[src/rtl/johnson_phase_decoder.sv]
// Decodes a twisted-ring (Johnson) counter state into a phase index and one-hot bus,
// checks the ring sequence, counts revolutions and tracks lock/loss of lock.
module johnson_phase_decoder #(
    parameter int unsigned N         = 5,
    parameter int unsigned REV_W     = 8,
    parameter int unsigned ERR_LIMIT = 3,
    localparam int unsigned IW       = $clog2(2 * N)
) (
    input  logic             clk,
    input  logic             preset,
    input  logic             en,
    input  logic [N-1:0]     q_in,
    input  logic             clr_err,
    output logic [2*N-1:0]   phase,
    output logic [IW-1:0]    idx,
    output logic             valid,
    output logic             wrap,
    output logic [REV_W-1:0] rev_cnt,
    output logic             illegal,
    output logic             seq_err,
    output logic             lost
);

    localparam int unsigned   EW      = $clog2(ERR_LIMIT + 1);
    localparam logic [IW-1:0] LastIdx = IW'(2 * N - 1);

    typedef enum logic [1:0] {StHunt, StLock, StLost} state_e;

    state_e             state_q, state_d;
    logic [IW-1:0]      idx_q, idx_d;
    logic [REV_W-1:0]   rev_q, rev_d;
    logic [EW-1:0]      err_q, err_d;
    logic               wrap_q, wrap_d;
    logic               illegal_q, illegal_d;
    logic               seq_err_q, seq_err_d;

    logic               code_legal;
    logic [IW-1:0]      code_idx;
    logic [IW-1:0]      expect_idx;

    // Phase k: k <= N has the top k bits set, k > N has the low 2N-k bits set.
    function automatic logic [N-1:0] johnson_code(input int unsigned k);
        logic [N-1:0] c;
        c = '0;
        for (int unsigned b = 0; b < N; b++) begin
            if (k <= N) c[b] = (b + k >= N);
            else        c[b] = (b + k < 2 * N);
        end
        return c;
    endfunction

    always_comb begin
        code_legal = 1'b0;
        code_idx   = '0;
        for (int unsigned k = 0; k < 2 * N; k++) begin
            if (q_in == johnson_code(k)) begin
                code_legal = 1'b1;
                code_idx   = IW'(k);
            end
        end
    end

    always_comb begin
        state_d    = state_q;
        idx_d      = idx_q;
        rev_d      = rev_q;
        err_d      = err_q;
        wrap_d     = 1'b0;
        illegal_d  = 1'b0;
        seq_err_d  = 1'b0;
        expect_idx = (idx_q == LastIdx) ? '0 : idx_q + 1'b1;

        // clr_err takes priority and discards any sample in the same cycle.
        if (clr_err) begin
            err_d = '0;
            if (state_q == StLost) state_d = StHunt;
        end else if (en) begin
            unique case (state_q)
                StHunt: begin
                    if (code_legal) begin
                        state_d = StLock;
                        idx_d   = code_idx;
                    end else begin
                        illegal_d = 1'b1;
                    end
                end
                StLock: begin
                    if (!code_legal) begin
                        illegal_d = 1'b1;
                        err_d     = err_q + 1'b1;
                    end else if (code_idx == expect_idx) begin
                        idx_d = code_idx;
                        err_d = '0;
                        if (idx_q == LastIdx) begin
                            wrap_d = 1'b1;
                            rev_d  = rev_q + 1'b1;
                        end
                    end else begin
                        seq_err_d = 1'b1;
                        idx_d     = code_idx;
                        err_d     = err_q + 1'b1;
                    end
                    if (err_d >= EW'(ERR_LIMIT)) state_d = StLost;
                end
                StLost: begin
                    illegal_d = !code_legal;
                end
                default: state_d = StHunt;
            endcase
        end
    end

    always_ff @(posedge clk or posedge preset) begin
        if (preset) begin
            state_q   <= StHunt;
            idx_q     <= '0;
            rev_q     <= '0;
            err_q     <= '0;
            wrap_q    <= 1'b0;
            illegal_q <= 1'b0;
            seq_err_q <= 1'b0;
        end else begin
            state_q   <= state_d;
            idx_q     <= idx_d;
            rev_q     <= rev_d;
            err_q     <= err_d;
            wrap_q    <= wrap_d;
            illegal_q <= illegal_d;
            seq_err_q <= seq_err_d;
        end
    end

    always_comb begin
        phase = '0;
        for (int unsigned i = 0; i < 2 * N; i++) begin
            phase[i] = (state_q == StLock) && (idx_q == IW'(i));
        end
    end

    assign idx     = idx_q;
    assign valid   = (state_q == StLock);
    assign lost    = (state_q == StLost);
    assign wrap    = wrap_q;
    assign rev_cnt = rev_q;
    assign illegal = illegal_q;
    assign seq_err = seq_err_q;

endmodule

[config.mk]
export PLATFORM = ihp-sg13g2
export DESIGN_NAME = johnson_phase_decoder
export DESIGN_NICKNAME = d
export VERILOG_FILES = /design/src/rtl/johnson_phase_decoder.sv
export SDC_FILE = /design/constraint.sdc
export NUM_CORES = 1
export LEC_CHECK = 0
export BUFFER_PORTS_ARGS = -buffer_cell sg13g2_buf_2
export CORE_MARGIN = 24
export CORE_UTILIZATION = 45
export CTS_CLUSTER_DIAMETER = 60
export DETAILED_ROUTE_END_ITERATION = 10
export PLACE_DENSITY_LB_ADDON = 0.12
export SLEW_MARGIN = 30
export SYNTH_ARGS = -nofsm -noshare
export SYNTH_HDL_FRONTEND = slang
export SYNTH_SLANG_ARGS = --single-unit
[constraint.sdc]
create_clock -name clk -period 1.45 [get_ports clk]
set_input_delay 0.29 -clock clk [delete_from_list [all_inputs] [get_ports clk]]
set_output_delay 0.29 -clock clk [all_outputs]
set_load 0.01 [all_outputs]
Yosys cells after proc, flatten, opt, wreduce, memory -nomap -nowiden

Index checks and enable logic that the tools add are counted.

Bits in registers: 19
Input bits: 9
Output and inout bits: 27

$add $sub $neg: 3
Order comparisons: 1
Equal/unequal tests: 25
Mux-type cells: 49
Bitwise operators: 1
Reduce and logical (&&, ||, !) cells: 21

Operator list:

| cell                                                   | number |
|---|---|
| 2-to-1 mux 4 bit                                       | 9 |
| 2-to-1 mux 2 bit                                       | 13 |
| == test 5 bit (second input constant)                  | 5 |
| 2-to-1 mux 1 bit                                       | 25 |
| == test 4 x 3 -> 1 bit (second input constant)         | 4 |
| logical AND 1 bit                                      | 10 |
| adder 8 x 1 -> 8 bit (second input constant)           | 1 |
| == test 4 x 2 -> 1 bit (second input constant)         | 2 |
| == test 4 bit (second input constant)                  | 2 |
| one-hot mux 2 bit (3 select lines)                     | 1 |
| AND reduction 6 bit                                    | 1 |
| == test 5 x 1 -> 1 bit (second input constant)         | 1 |
| == test 5 x 2 -> 1 bit (second input constant)         | 1 |
| == test 5 x 3 -> 1 bit (second input constant)         | 1 |
| == test 5 x 4 -> 1 bit (second input constant)         | 1 |
| zero test 5 bit                                        | 1 |
| AND reduction 5 bit                                    | 1 |
| adder 4 x 1 -> 4 bit (second input constant)           | 1 |
| == test 4 x 1 -> 1 bit (second input constant)         | 1 |
| == test 4 bit                                          | 1 |
| zero test 4 bit                                        | 1 |
| AND reduction 4 bit                                    | 1 |
| nonzero test 2 bit                                     | 2 |
| inequality test 3 x 2 -> 1 bit (second input constant) | 1 |
| other kinds (13)                                       | 13 |

Depth between registers and ports, before layout

Gate-level depths: netlist of the first run.

Depth after elaboration: 21
Depth in mapped cells: 8
Depth with buffers taken out: 7

Worst setup path after synthesis of the first run

OpenSTA, ideal clock, no wires.

Path kind: input -> register
Start point: in q_in[3]
End point: reg rev_q[0] (netlist: rev_cnt[0])
Setup time: 124 ps
Arrival time: 1283 ps
Data required time: 1326 ps
Path slack: 42 ps
Stages: 8
Buffers on the path: 1
Cells stage by stage: buf_4 nor2b_1 a22oi_1 xor2_1 nor4_2 and4_1 and3_2 xor2_1

Longest elaborated chain between the ends: 12
Elaborated cells between the ends (all ways): 31
Classes of those cells: 10 x eq/ne; 19 x mux; 2 x reduce/logical

RTL lines:

| item                                                                     | line   | source |
|---|---|---|
| start, declared                                                          | 12     | `input logic [N-1:0] q_in,` |
| == test 5 bit / zero test 5 bit (equally long branches)                  | 56     | `if (q_in == johnson_code(k)) begin` |
| 2-to-1 mux 1 bit                                                         | 56     |  |
| 2-to-1 mux 4 bit / 2-to-1 mux 1 bit (equally long branches) (8 in a row) | 56     |  |
| == test 4 bit / 2-to-1 mux 1 bit (equally long branches)                 | 91, 56 |  |
| AND reduction 6 bit (no source line) *                                   | -      |  |
| end signal, assigned                                                     | 125    | `rev_q <= rev_d;` |
| end, declared                                                            | 31     | `logic [REV_W-1:0] rev_q, rev_d;` |

Mark *: on every way between the ends. The rest lies on a longest branch, timed or not.
A chain may end at the register's enable or synchronous reset.

Worst setup path after layout of the first run

Start point: reg state_q[0]
End point: out phase[5]

Longest elaborated chain between the ends: 2

RTL lines:

| item                   | line | source |
|---|---|---|
| start, declared        | 29   | `state_e state_q, state_d;` |
| start signal, assigned | 115  | `state_q <= StHunt;` |
| start signal, assigned | 123  | `state_q <= state_d;` |
| == test 2 x 1 -> 1 bit | 136  | `phase[i] = (state_q == StLock) && (idx_q == IW'(i));` |
| logical AND 1 bit      | 136  |  |
| end, declared          | 14   | `output logic [2*N-1:0] phase,` |

Every way passes these cells.

==> results.md, run 1 <==
- Outcome: completed
- Register area share after synthesis: about two fifths
- Mapped Cells: 153
- Period utilisation layout: 94.1%
- Reg2Reg Setup Slack: 0.12 ns
- Non-filler instance count after layout: between 200 and 250
- Area Growth Syn to Fin: 28.2%
- Clock sinks: 19
- Post-DP HPWL: 4060 um
- WHS: 0.250 ns
- Hold_buf cts: 0
- Initial antenna violation count: 0
- Worst-path cell chain: nor2b_2 -> buf_2 -> nand3b_1 -> buf_1 -> nor2_1 -> buf_2
- Port Buffers: 35
- Worst reg2reg startpoint: idx[3]$_DFFE_PP0P_
- Top_reg_cell synth: dfrbpq_1
- Max_slew headroom: around 90%
- CP Data Required Time: 1.16 ns
- Busiest metal layer after global routing: Metal2
- Worst setup path start: state_q[0]$_DFFE_PP0P_
- Drt total wl: 5040 um
- Critical path type: reg2out
- DIE HEIGHT: 119 um
- Fin area: 0.00287 sq mm
- Vias per inst: 5.76
- First-pass GRT wire length: 7750 um
- Num tapcells: 0
- DRT Metal2 WL: about 2900 um
- Seq cells post-synth: 19
- VDD IR max: 2.94 mV
- Max Cap Viol: 0
- IO Pins: 36
- Most common cell in the synthesized netlist: dfrbpq_1
- GRT Total Usage: 5.01%
- PwrDens: 532 mW/mm^2
- Worst Tran Pin Value: around 0.21 ns
- Synth top area share: 41.6%
- Initial Util: 47.0%
- # diodes: 0
- CTS tree: built
- Place WS: -0.0514 ns
- Skew-Pair Late Insertion Delay: 0.19 ns
- CP max-delay cell: dfrbpq_2
- Metal3 usage: 7.02%
- Final #Nets: about 230
- Hold crit path type: in2reg
- Min Tclk post-route: 1.36 ns
- Crit path max-delay family: simple AND/OR/NAND/NOR gates
- Most frequent cells after synthesis: 19 x dfrbpq_1, 15 x nor2_1, 12 x nand2_1
- Worst setup EP type: primary output
- GR Util Metal4: 0%
- Largest net degree at the start of global routing: 9
- DRT antenna net count: 0
- Syn_nets: 162
- Routed WL per cell: 22.8 um
- Share of cells above drive strength 1: 27.1%
- Hold Crit Start: clr_err
- Pre-antenna DRT Iters: 4
- Vias in the first global route: around 1.2k
- # H-tree levels: 2
- Overflow after GRT: 0
- Num rows: 18
- Unique cell type count in the Yosys netlist: 29
- Die Area: ~0.014 sq mm
- Setup_tns: 0 ns
- Leakage: approximately 130 nW
- Initial drt markers: 67
- Total power: 1.53 mW
- Metal3 WL: 2020 um
- CP Launch Type: register
- Final Hold Viols: 0
- WP buf/inv: 3
- Slowest cell delay on critical path: 0.21 ns
- Synth Area per Inst: 14.6 sq um
- F_max: roughly 730 MHz
- Crit Path Max Fanout: 5
- Vias: 1272
- Worst path most repeated cell: buf_2
- DR WL Metal4: 174 um
- Placed Cells: 213
- Final setup violation count: 0
- Worst Skew: 0.00494 ns
- Worst EP arrival: 1.07 ns
- Synth Warn #: 1
- CTS max path bufs: 2
- Area leader, netlist: dfrbpq_1
- Final worst setup slack: 0.0859 ns
- Final core utilization: 60.2%
- Number of max-fanout violations in the final report: 0
- Core box area: 0.00477 sq mm
- CTS buffer count: 5
- Die width: 119 um
- RD Place Congestion: 0.499
- Top cells by area, synth: dfrbpq_1 42%, nor2_1 4.9%, xnor2_1 4.5%, a21oi_1 4.1%, nor2b_1 4.1%
- Final number of max-transition violations: 0
- Reg clk slew, reported paths: around 0.040 ns
- Post-Synthesis Cell Area: 0.00224 sq mm
- Drt drc: 0
- Clock Tree Root: buf_4
- Metal2 GRT Util: 13.8%
- Dpl cell area: 0.00274 sq mm
path summary, 6_finish.rpt:
path	endpoint	cells past startpoint
worst max-delay path	phase[5]	6
worst min register to register	rev_cnt[7]$_DFFE_PP0P_	1
min in group asynchronous	idx[0]$_DFFE_PP0P_	2
worst min-delay path	err_q[1]$_DFFE_PP0P_	2
worst max register to register	rev_cnt[0]$_DFFE_PP0P_	7
max in group asynchronous	rev_cnt[2]$_DFFE_PP0P_	3
worst reg2reg max path, stage by stage (launching register included):
cell      delay [ns]
dfrbpq_1        0.22
nor2b_1         0.12
a22oi_1         0.10
and4_1          0.12
nor4_2          0.16
and4_2          0.23
and3_2          0.16
xor2_1          0.10
timing repair:
| item | in CTS | in global routing |
|---|---|---|
| endpoints found under the setup margin | 0 | 5 |
| gates resized for setup | 0 | 11 |
| setup buffers | 0 | 2 |
cell families (layout without fill, tap and decap cells):
kind of cell,Yosys count,count (layout),synth area share [%]
and+or+nand+nor,81,81,33.5
AOI/OAI and AO/OA,26,26,11.3
DFF,19,19,41.6
xor gates and xnor gates,13,13,8.43
buffers and inverters,13,81,4.46
muxes,1,1,0.810
power by group:
group          total (mW)  switching, mW  internal (mW)
Sequential          0.823         0.0436          0.780
Clock               0.248          0.119          0.129
Combinational       0.456          0.246          0.210
registers in the layout, summed over array words and instances, names as in the netlist:
| name | cells |
|---|---|
| err_q | 2 |
| idx | 4 |
| illegal | 1 |
| rev_cnt | 8 |
| seq_err | 1 |
| state_q | 2 |
| wrap | 1 |
final cells by class:
| cell class | count | area, sq um |
|---|---|---|
| Clock buffer | 5 | 72.6 |
| Clock inverter | 1 | 5.44 |
| Fill cell | 285 | 1900 |
| Inverter | 9 | 49.0 |
| Multi-Input combinational cell | 121 | 1240 |
| Sequential cell | 19 | 938 |
| Timing Repair Buffer | 66 | 566 |
routing by layer:
metal	up-vias	share of wire, %
Metal4	0	3.5
Metal5	-	0
Metal1	676	-
Metal2	560	57
Metal3	36	40
cell usage in the layout, fill, tap and decap left out, drive strengths merged, types with 2 or more instances in the layout:
| master | instances |
|---|---|
| buf | 71 |
| dfrbpq | 19 |
| nor2 | 15 |
| nand2 | 13 |
| nor2b | 12 |
| inv | 10 |
| o21ai | 10 |
| a21oi | 10 |
| nand2b | 8 |
| nor3 | 8 |
| xnor2 | 7 |
| and2 | 6 |
| xor2 | 6 |
| nand3 | 6 |
| a22oi | 4 |
| and4 | 4 |
| and3 | 3 |
| nand4 | 2 |
| nor4 | 2 |
Note: power is estimated with default switching activity, not from simulation.
==> run 2: changes to the inputs <==
--- a/config.mk
+++ b/config.mk
@@ -7,2 +7,3 @@
 export LEC_CHECK = 0
+export ABC_AREA = 1
 export BUFFER_PORTS_ARGS = -buffer_cell sg13g2_buf_2
==> constraint.sdc (replaced) <==
create_clock -name clk -period 1.45 [get_ports clk]
set_input_delay 0.145 -clock clk [delete_from_list [all_inputs] [get_ports clk]]
set_output_delay 0.145 -clock clk [all_outputs]
set_load 0.01 [all_outputs]
==> run 2 against run 1 <==
  * Non-clock buffer count fell by 20
  * Worst hold slack got worse by 0.040 ns
  * Setup slack better by 0.053 ns
  * Total power up 3.9%
  * Count of clock-buffer cells in the layout is the same
  * Combinational power barely moved
  * Via count fell by 4.9%
  * Design area fell by 4.4%
  * Largest power group unchanged
  * Largest cell class unchanged
  * Global-route usage fell by 0.38 points
  * Routed wire length fell by 6.8%
  * Area after synthesis is 3.3% higher
  * Core utilization down 3.8 points
==> results.md, run 2 <==
- Reg clk slew, reported paths: 0.04 ns (about the same)
- Most common cell in the synthesized netlist: nand2_1
- Final core utilization: 56.4% (-3.8 points)
- Final setup violation count: 0 (unchanged)
- Internal power: 1.13 mW (+0.80%)
- Post-Synthesis Cell Area: 0.00231 sq mm (+3.3%)
- Overflow after GRT: 0 (unchanged)
- First-pass GRT wire length: 7250 um (-6.4%)
- Final worst setup slack: 0.139 ns (+0.0528 ns)
- Share of cells above drive strength 1: 30.0% (+2.9 points)
- GRT Total Usage: 4.63% (-0.38 points)
- Num tapcells: 0 (unchanged)
- Switching Share: 28.9% (+2.2 points)
- Vias: 1210 (-4.9%)
- # diodes: 0 (unchanged)
- Post-DP HPWL: 3900 um (-4.0%)
- Die Area: 0.0143 sq mm (+2.0%)
- Dpl cell area: 0.00261 sq mm (-4.6%)
- Worst EP arrival: 1.38 ns (+0.31 ns)
- Skew-Pair Late Insertion Delay: 0.19 ns (about the same)
- Largest net degree at the start of global routing: 9 (unchanged)
- Worst setup EP type: register
- Combinational family with the most area after synthesis: simple AND/OR/NAND/NOR gates
- R2r worst-path depth: 11 (+4)
- Compound-cell area share of the yosys netlist: 6.59% (-4.7 points)
- Top cells by area, synth: dfrbpq_1 40%, nand2_1 10%, nor2_1 6.6%, xnor2_1 5.6%, inv_1 5.4%
- Synth top area share: 40.2% (-1.3 points)
- Final number of max-transition violations: 0 (unchanged)
- Number of max-fanout violations in the final report: 0 (unchanged)
- CP Data Required Time: 1.51 ns (+0.35 ns)
- Commonest non-fill, non-tap cell in the layout: buf_2
- Core box area: 0.00487 sq mm (+2.1%)
- Max Cap Viol: 0 (unchanged)
- Most frequent cells after synthesis: 32 x nand2_1, 23 x inv_1, 21 x nor2_1
- Leakage: 142 nW (+9.2%)
- Synth Warn #: 1 (unchanged)
- Synth Area per Inst: 13.4 sq um (-8.6%)
- Placed Cells: 210 (-1.4%)
- Final Hold Viols: 0 (unchanged)
- Final #Nets: 233 (+0.87%)
- Vias in the first global route: 1180 (-3.2%)
- Worst Skew: 0.00602 ns (+0.00108 ns)
- Seq cells post-synth: 19 (unchanged)
- Register area share after synthesis: 40.2% (-1.3 points)
- Fin area: 0.00275 sq mm (-4.4%)
- Num rows: 18 (unchanged)
- Initial Util: 47.5% (+0.58 points)
- Max_slew headroom: 91.3% (-0.39 points)
- RD Place Congestion: 0.561 (+13%)
- Sequential share of power: 55.6% (+1.7 points)
- Simple-gate area share of the yosys netlist: 36.5% (+3.0 points)
- Mapped Cells: 173 (+13%)
- Critical path type: reg2reg
- VDD IR max: 4.90 mV (+67%)
- Die width: 120 um (+0.98%)
- Hold_buf cts: 0 (unchanged)
- # H-tree levels: 2 (unchanged)
- Drt total wl: 4700 um (-6.8%)
- PwrDens: 578 mW/mm^2 (+8.6%)
- Syn_nets: 182 (+12%)
- Leading cell types in the layout, fill and taps excluded: 35 x buf_2, 32 x nand2_1, 24 x inv_1
- Min Tclk post-route: 1.31 ns (-0.0528 ns)
- Outcome: completed
- CTS max path bufs: 2 (unchanged)
- WHS: 0.210 ns (-0.0402 ns)
- CP Launch Type: register
- Pre-antenna DRT Iters: 4 (unchanged)
- Drt drc: 0 (unchanged)
- Clock share of power: 15.9% (-0.3 points)
- CTS tree: built
- Area Growth Syn to Fin: 18.7%
- Hold crit path type: in2reg
- Initial antenna violation count: 0 (unchanged)
- DIE HEIGHT: 120 um (+0.98%)
- Sw Pwr: 0.459 mW (+12%)
- Non-filler instance count after layout: 223 (+0.90%)
- IO Pins: 36 (unchanged)
- Area leader, netlist: dfrbpq_1
- Xor and xnor fraction of the mapped netlist area: 7.53% (-0.90 points)
- Vias per inst: 5.43 (-5.7%)
- Top_reg_cell synth: dfrbpq_1
- CTS buffer count: 5 (unchanged)
- Logic pwr share: 28.5% (-1.4 points)
- Port Buffers: 35 (unchanged)
- Worst Tran Pin Value: 0.218 ns (+0.00985 ns)
- F_max: 763 MHz (+4.0%)
- Unique cell type count in the Yosys netlist: 27 (-6.9%)
- WHS Path Cells: 4 (+2)
- Number of flip-flops under the largest register name: 8 (unchanged)
- Routed WL per cell: 21.1 um (-7.6%)
- Clock sinks: 19 (unchanged)
- Clock Tree Root: buf_4
- Crit Path Max Fanout: 6 (+1)
- DRT antenna net count: 0 (unchanged)
- Period utilisation layout: 90.4% (-3.6 points)
- Place WS: 0.0713 ns (+0.123 ns)
- Mux cell area share after synthesis: 0% (-0.81 points)
- Initial drt markers: 30 (-55%)
## run 2: cell count changes after synthesis, moves of 3 or more
| cell | before | now |
|---|---|---|
| nor2b_1 | 10 | 1 |
| and2_1 | 6 | 1 |
| nand2b_1 | 8 | 2 |
| and4_1 | 4 | 0 |
| xor2_1 | 6 | 3 |
| nand2_2 | 1 | 10 |
| a21oi_1 | 10 | 4 |
| buf_4 | 3 | 0 |
| inv_1 | 9 | 23 |
| nor2_1 | 15 | 21 |
| inv_4 | 0 | 3 |
| nand2_1 | 12 | 32 |
| nor2_2 | 0 | 6 |
| a22oi_1 | 4 | 1 |
## run 2: cell families after synthesis
| logic type | after synthesis |
|---|---|
| compound gates | 16 |
| simple gates | 97 |
| buf+inv | 29 |
| flops | 19 |
| xor+xnor | 12 |
## run 2: metal layers
layer	global-route usage [%]	routed length [um]	vias up
Metal1	-	-	661
Metal2	10.8	2390	535
Metal3	7.98	2260	14
Metal4	0	42	0
Metal5	0	0	-
## run 2: power by group through the flow
| stage | clock [mW] | combinational (mW) | sequential, mW |
|---|---|---|---|
| after floorplan | 0 | 0.306 | 0.879 |
| after global placement | 0 | 0.438 | 0.882 |
| after detailed placement | 0 | 0.452 | 0.883 |
| after CTS | 0.260 | 0.452 | 0.876 |
| after global routing | 0.280 | 0.516 | 0.888 |
| final | 0.252 | 0.453 | 0.882 |
## run 2: stage by stage
stage / power [mW] / setup TNS, ns
floorplan: 1.18 / 0
global placement: 1.32 / 0
detailed placement: 1.33 / 0
CTS: 1.59 / 0
global route: 1.68 / -0.0197
finish: 1.59 / 0
## run 2: worst paths after layout
check	from	endpoint	slack (ns)
worst min-delay path	clr_err	state_q[0]$_DFFE_PP0P_	0.21
worst max-delay path	idx[1]$_DFFE_PP0P_	rev_cnt[5]$_DFFE_PP0P_	0.14
min in group asynchronous	preset	idx[2]$_DFFE_PP0P_	0.29
worst min register to register	rev_cnt[1]$_DFFE_PP0P_	rev_cnt[1]$_DFFE_PP0P_	0.29
max in group asynchronous	preset	rev_cnt[2]$_DFFE_PP0P_	0.87
worst max register to register	idx[1]$_DFFE_PP0P_	rev_cnt[5]$_DFFE_PP0P_	0.14
## run 2: layout make-up
type / count / area [sq um]
inverters: 27 / 165
fillers: 296 / 2120
repair buffers: 46 / 397
clock buffers: 5 / 72.6
flip-flops and latches: 19 / 934
clock inverters: 1 / 5.44
multi-input cells: 125 / 1170
## run 2: timing repair
item | 4_1_cts | 5_1_grt
setup endpoints to repair | 0 | 8
setup buffers | 0 | 7
gates resized for setup | 0 | 2
## run 2: critical path, stage by stage (launching register included)
cell      delay [ns]
dfrbpq_1        0.24
nand2_2         0.13
nor2b_2         0.08
nor2_1          0.06
nor3_1          0.11
nor2_1          0.07
nor2_2          0.06
and2_2          0.12
nand2_2         0.09
buf_1           0.09
nor2_2          0.05
xnor2_1         0.08
==> run 3: changes to the inputs <==
- clock period: 1.45 -> 1.5 ns (I/O delays scaled with it)
==> run 3 against run 2 <==
  * Critical endpoint unchanged
  * Clock skew is 0.0011 ns lower
  * Final cell count shrank 1.3%
  * Combinational power shrank 5.3%
  * Design area is 0.79% lower
  * Largest cell class unchanged
  * Setup slack better by 0.069 ns
  * Non-clock buffer count down 3
  * Critical path type unchanged
  * Sequential power decreased by 3.5%
==> results.md, run 3 (synthesis gave the netlist of run 2 again) <==
- Outcome: completed
- Core box area: 0.00487 sq mm (unchanged)
- Metal2 GRT Util: 10.8% (unchanged)
- WP buf/inv: 3 (+2)
- Final worst setup slack: 0.207 ns (+0.0686 ns)
- Final Hold Viols: 0 (unchanged)
- Internal power: 1.09 mW (-3.6%)
- Hold Crit Start: clr_err
- Overflow after GRT: 0 (unchanged)
- Slowest cell delay on critical path: 0.24 ns (about the same)
- Clock sinks: 19 (unchanged)
- Num tapcells: 0 (unchanged)
- CTS tree: built
- Critical path type: reg2reg
- Commonest non-fill, non-tap cell in the layout: buf_2
- Die width: 120 um (unchanged)
- Busiest metal layer after global routing: Metal2
- Hold_buf cts: 0 (unchanged)
- Hold crit path type: in2reg
- Crit path max-delay family: simple AND/OR/NAND/NOR gates
- Drt total wl: 4620 um (-1.7%)
- Vias per inst: 5.41 (-0.31%)
- Skew-Pair Late Insertion Delay: 0.18 ns (about the same)
- Number of max-fanout violations in the final report: 0 (unchanged)
- Sequential share of power: 56.0% (+0.4 points)
- Area Growth Syn to Fin: 17.7%
- Logic pwr share: 28.2% (-0.3 points)
- Period utilisation layout: 86.2% (-4.3 points)
- GR Util Metal4: 0% (unchanged)
- Vias: 1190 (-1.7%)
- Min Tclk post-route: 1.29 ns (-0.0186 ns)
- Routed WL per cell: 21.0 um (-0.32%)
- Switching Share: 28.5% (-0.40 points)
- GRT Total Usage: 4.63% (unchanged)
- Port Buffers: 35 (unchanged)
- Final setup violation count: 0 (unchanged)
- Post-DP HPWL: 3900 um (unchanged)
- Largest net degree at the start of global routing: 9 (unchanged)
- Drt drc: 0 (unchanged)
- Sw Pwr: 0.434 mW (-5.5%)
- Clock Tree Root: buf_4
- Share of cells above drive strength 1: 30.5% (+0.41 points)
- Crit Path Max Fanout: 6 (unchanged)
- Worst-path cell chain: inv_4 -> nand2_2 -> inv_1 -> nand2_1 -> nand2_1 -> nor3_1 -> nor2_1 -> nor2_2 -> and2_2 -> nand2_2 -> buf_1 -> nor2_2 -> xnor2_1
- # diodes: 0 (unchanged)
- Num rows: 18 (unchanged)
- Leakage: 143 nW (+0.88%)
- RSZ-0062 raised after global routing: false
- Worst setup path start: idx[2]$_DFFE_PP0P_
- Initial Util: 47.5% (unchanged)
- CTS buffer count: 5 (unchanged)
- Worst Tran Pin Value: 0.222 ns (+0.00390 ns)
- CP Launch Type: register
- IO Pins: 36 (unchanged)
- Worst reg2reg startpoint: idx[2]$_DFFE_PP0P_
- Final #Nets: 230 (-1.3%)
- CP max-delay cell: dfrbpq_2
- Number of flip-flops under the largest register name: 8 (unchanged)
- Initial drt markers: 26 (-13%)
- Max Cap Viol: 0 (unchanged)
- Worst EP arrival: 1.36 ns (-0.02 ns)
- Max_slew headroom: 91.2% (-0.16 points)
- Initial antenna violation count: 0 (unchanged)
- Metal3 usage: 7.98% (unchanged)
- Reg clk slew, reported paths: 0.04 ns (about the same)
- Die Area: 0.0143 sq mm (unchanged)
- Worst Skew: 0.00488 ns (-0.00114 ns)
- CP Data Required Time: 1.56 ns (+0.05 ns)
- F_max: 774 MHz (+1.4%)
- Total power: 1.52 mW (-4.2%)
- Worst setup EP type: register
- Final number of max-transition violations: 0 (unchanged)
- PwrDens: 558 mW/mm^2 (-3.4%)
- RD Place Congestion: 0.561 (unchanged)
- Setup_tns: 0 ns (unchanged)
- Leading cell types in the layout, fill and taps excluded: 35 x buf_2, 32 x nand2_1, 24 x inv_1
- Clock share of power: 15.8% (about the same)
- Place WS: 0.121 ns (+0.0500 ns)
- VDD IR max: 7.24 mV (+48%)
- # H-tree levels: 2 (unchanged)
- DIE HEIGHT: 120 um (unchanged)
- Final core utilization: 56.0% (-0.45 points)
- CTS max path bufs: 2 (unchanged)
- DRT antenna net count: 0 (unchanged)
- First-pass GRT wire length: 7250 um (unchanged)
- Pre-antenna DRT Iters: 4 (unchanged)
- Vias in the first global route: 1180 (unchanged)
## run 3: changes by cell type in the layout (fill, tap and decap cells not counted)
cell,previous run,this run
buf_1,11,8
## run 3: worst reg2reg max path: stages (launching register included)
cell and delay [ns]:
dfrbpq_2 0.24, inv_4 0.04, nand2_2 0.06, inv_1 0.04, nand2_1 0.07, nand2_1 0.07, nor3_1 0.09, nor2_1 0.07
nor2_2 0.06, and2_2 0.12, nand2_2 0.09, buf_1 0.10, nor2_2 0.05, xnor2_1 0.08
## run 3: power groups by stage
| stage | sequential (mW) | clock, mW | combinational (mW) |
|---|---|---|---|
| 2_1_floorplan | 0.849 | 0 | 0.295 |
| 3_3_place_gp | 0.852 | 0 | 0.424 |
| 3_5_place_dp | 0.854 | 0 | 0.437 |
| 4_1_cts | 0.847 | 0.251 | 0.437 |
| 5_1_grt | 0.859 | 0.271 | 0.492 |
| 6_report | 0.851 | 0.240 | 0.429 |
## run 3: per-stage QoR
step | cell area, sq um | hold WS (ns) | std cells
CTS | 2690 | 0.207 | 216
finish | 2720 | 0.217 | 220
global route | 2720 | 0.226 | 220
floorplan | 2310 | 0.291 | 173
detailed placement | 2610 | 0.289 | 210
global placement | 2610 | 0.282 | 210
## run 3: final timing paths
check / slack [ns] / depth (start not counted) / to
setup / recovery: 0.21 / 13 / rev_cnt[5]$_DFFE_PP0P_
min in group asynchronous: 0.30 / 2 / idx[2]$_DFFE_PP0P_
hold / removal: 0.22 / 4 / state_q[0]$_DFFE_PP0P_
setup reg to reg: 0.21 / 13 / rev_cnt[5]$_DFFE_PP0P_
max in group asynchronous: 0.91 / 3 / rev_cnt[2]$_DFFE_PP0P_
hold reg to reg: 0.30 / 1 / rev_cnt[4]$_DFFE_PP0P_
## run 3: routing by layer
metal	up-vias	wire, um
Metal1	654	-
Metal2	514	2240
Metal3	22	2260
Metal4	0	119
Metal5	-	0
## run 3: final cells by class
class | instances | area (sq um)
clock inverters | 1 | 5.44
multi-input cells | 125 | 1170
inverters | 27 | 165
flip-flops and latches | 19 | 934
repair buffers | 43 | 376
fillers | 297 | 2140
clock buffers | 5 | 72.6
## run 3: what timing repair did
item                                    in CTS  in global routing
resized for setup                            0                  2
hold endpoints to repair                     0                  0
setup buffers                                0                  4
endpoints found under the setup margin       0                  6
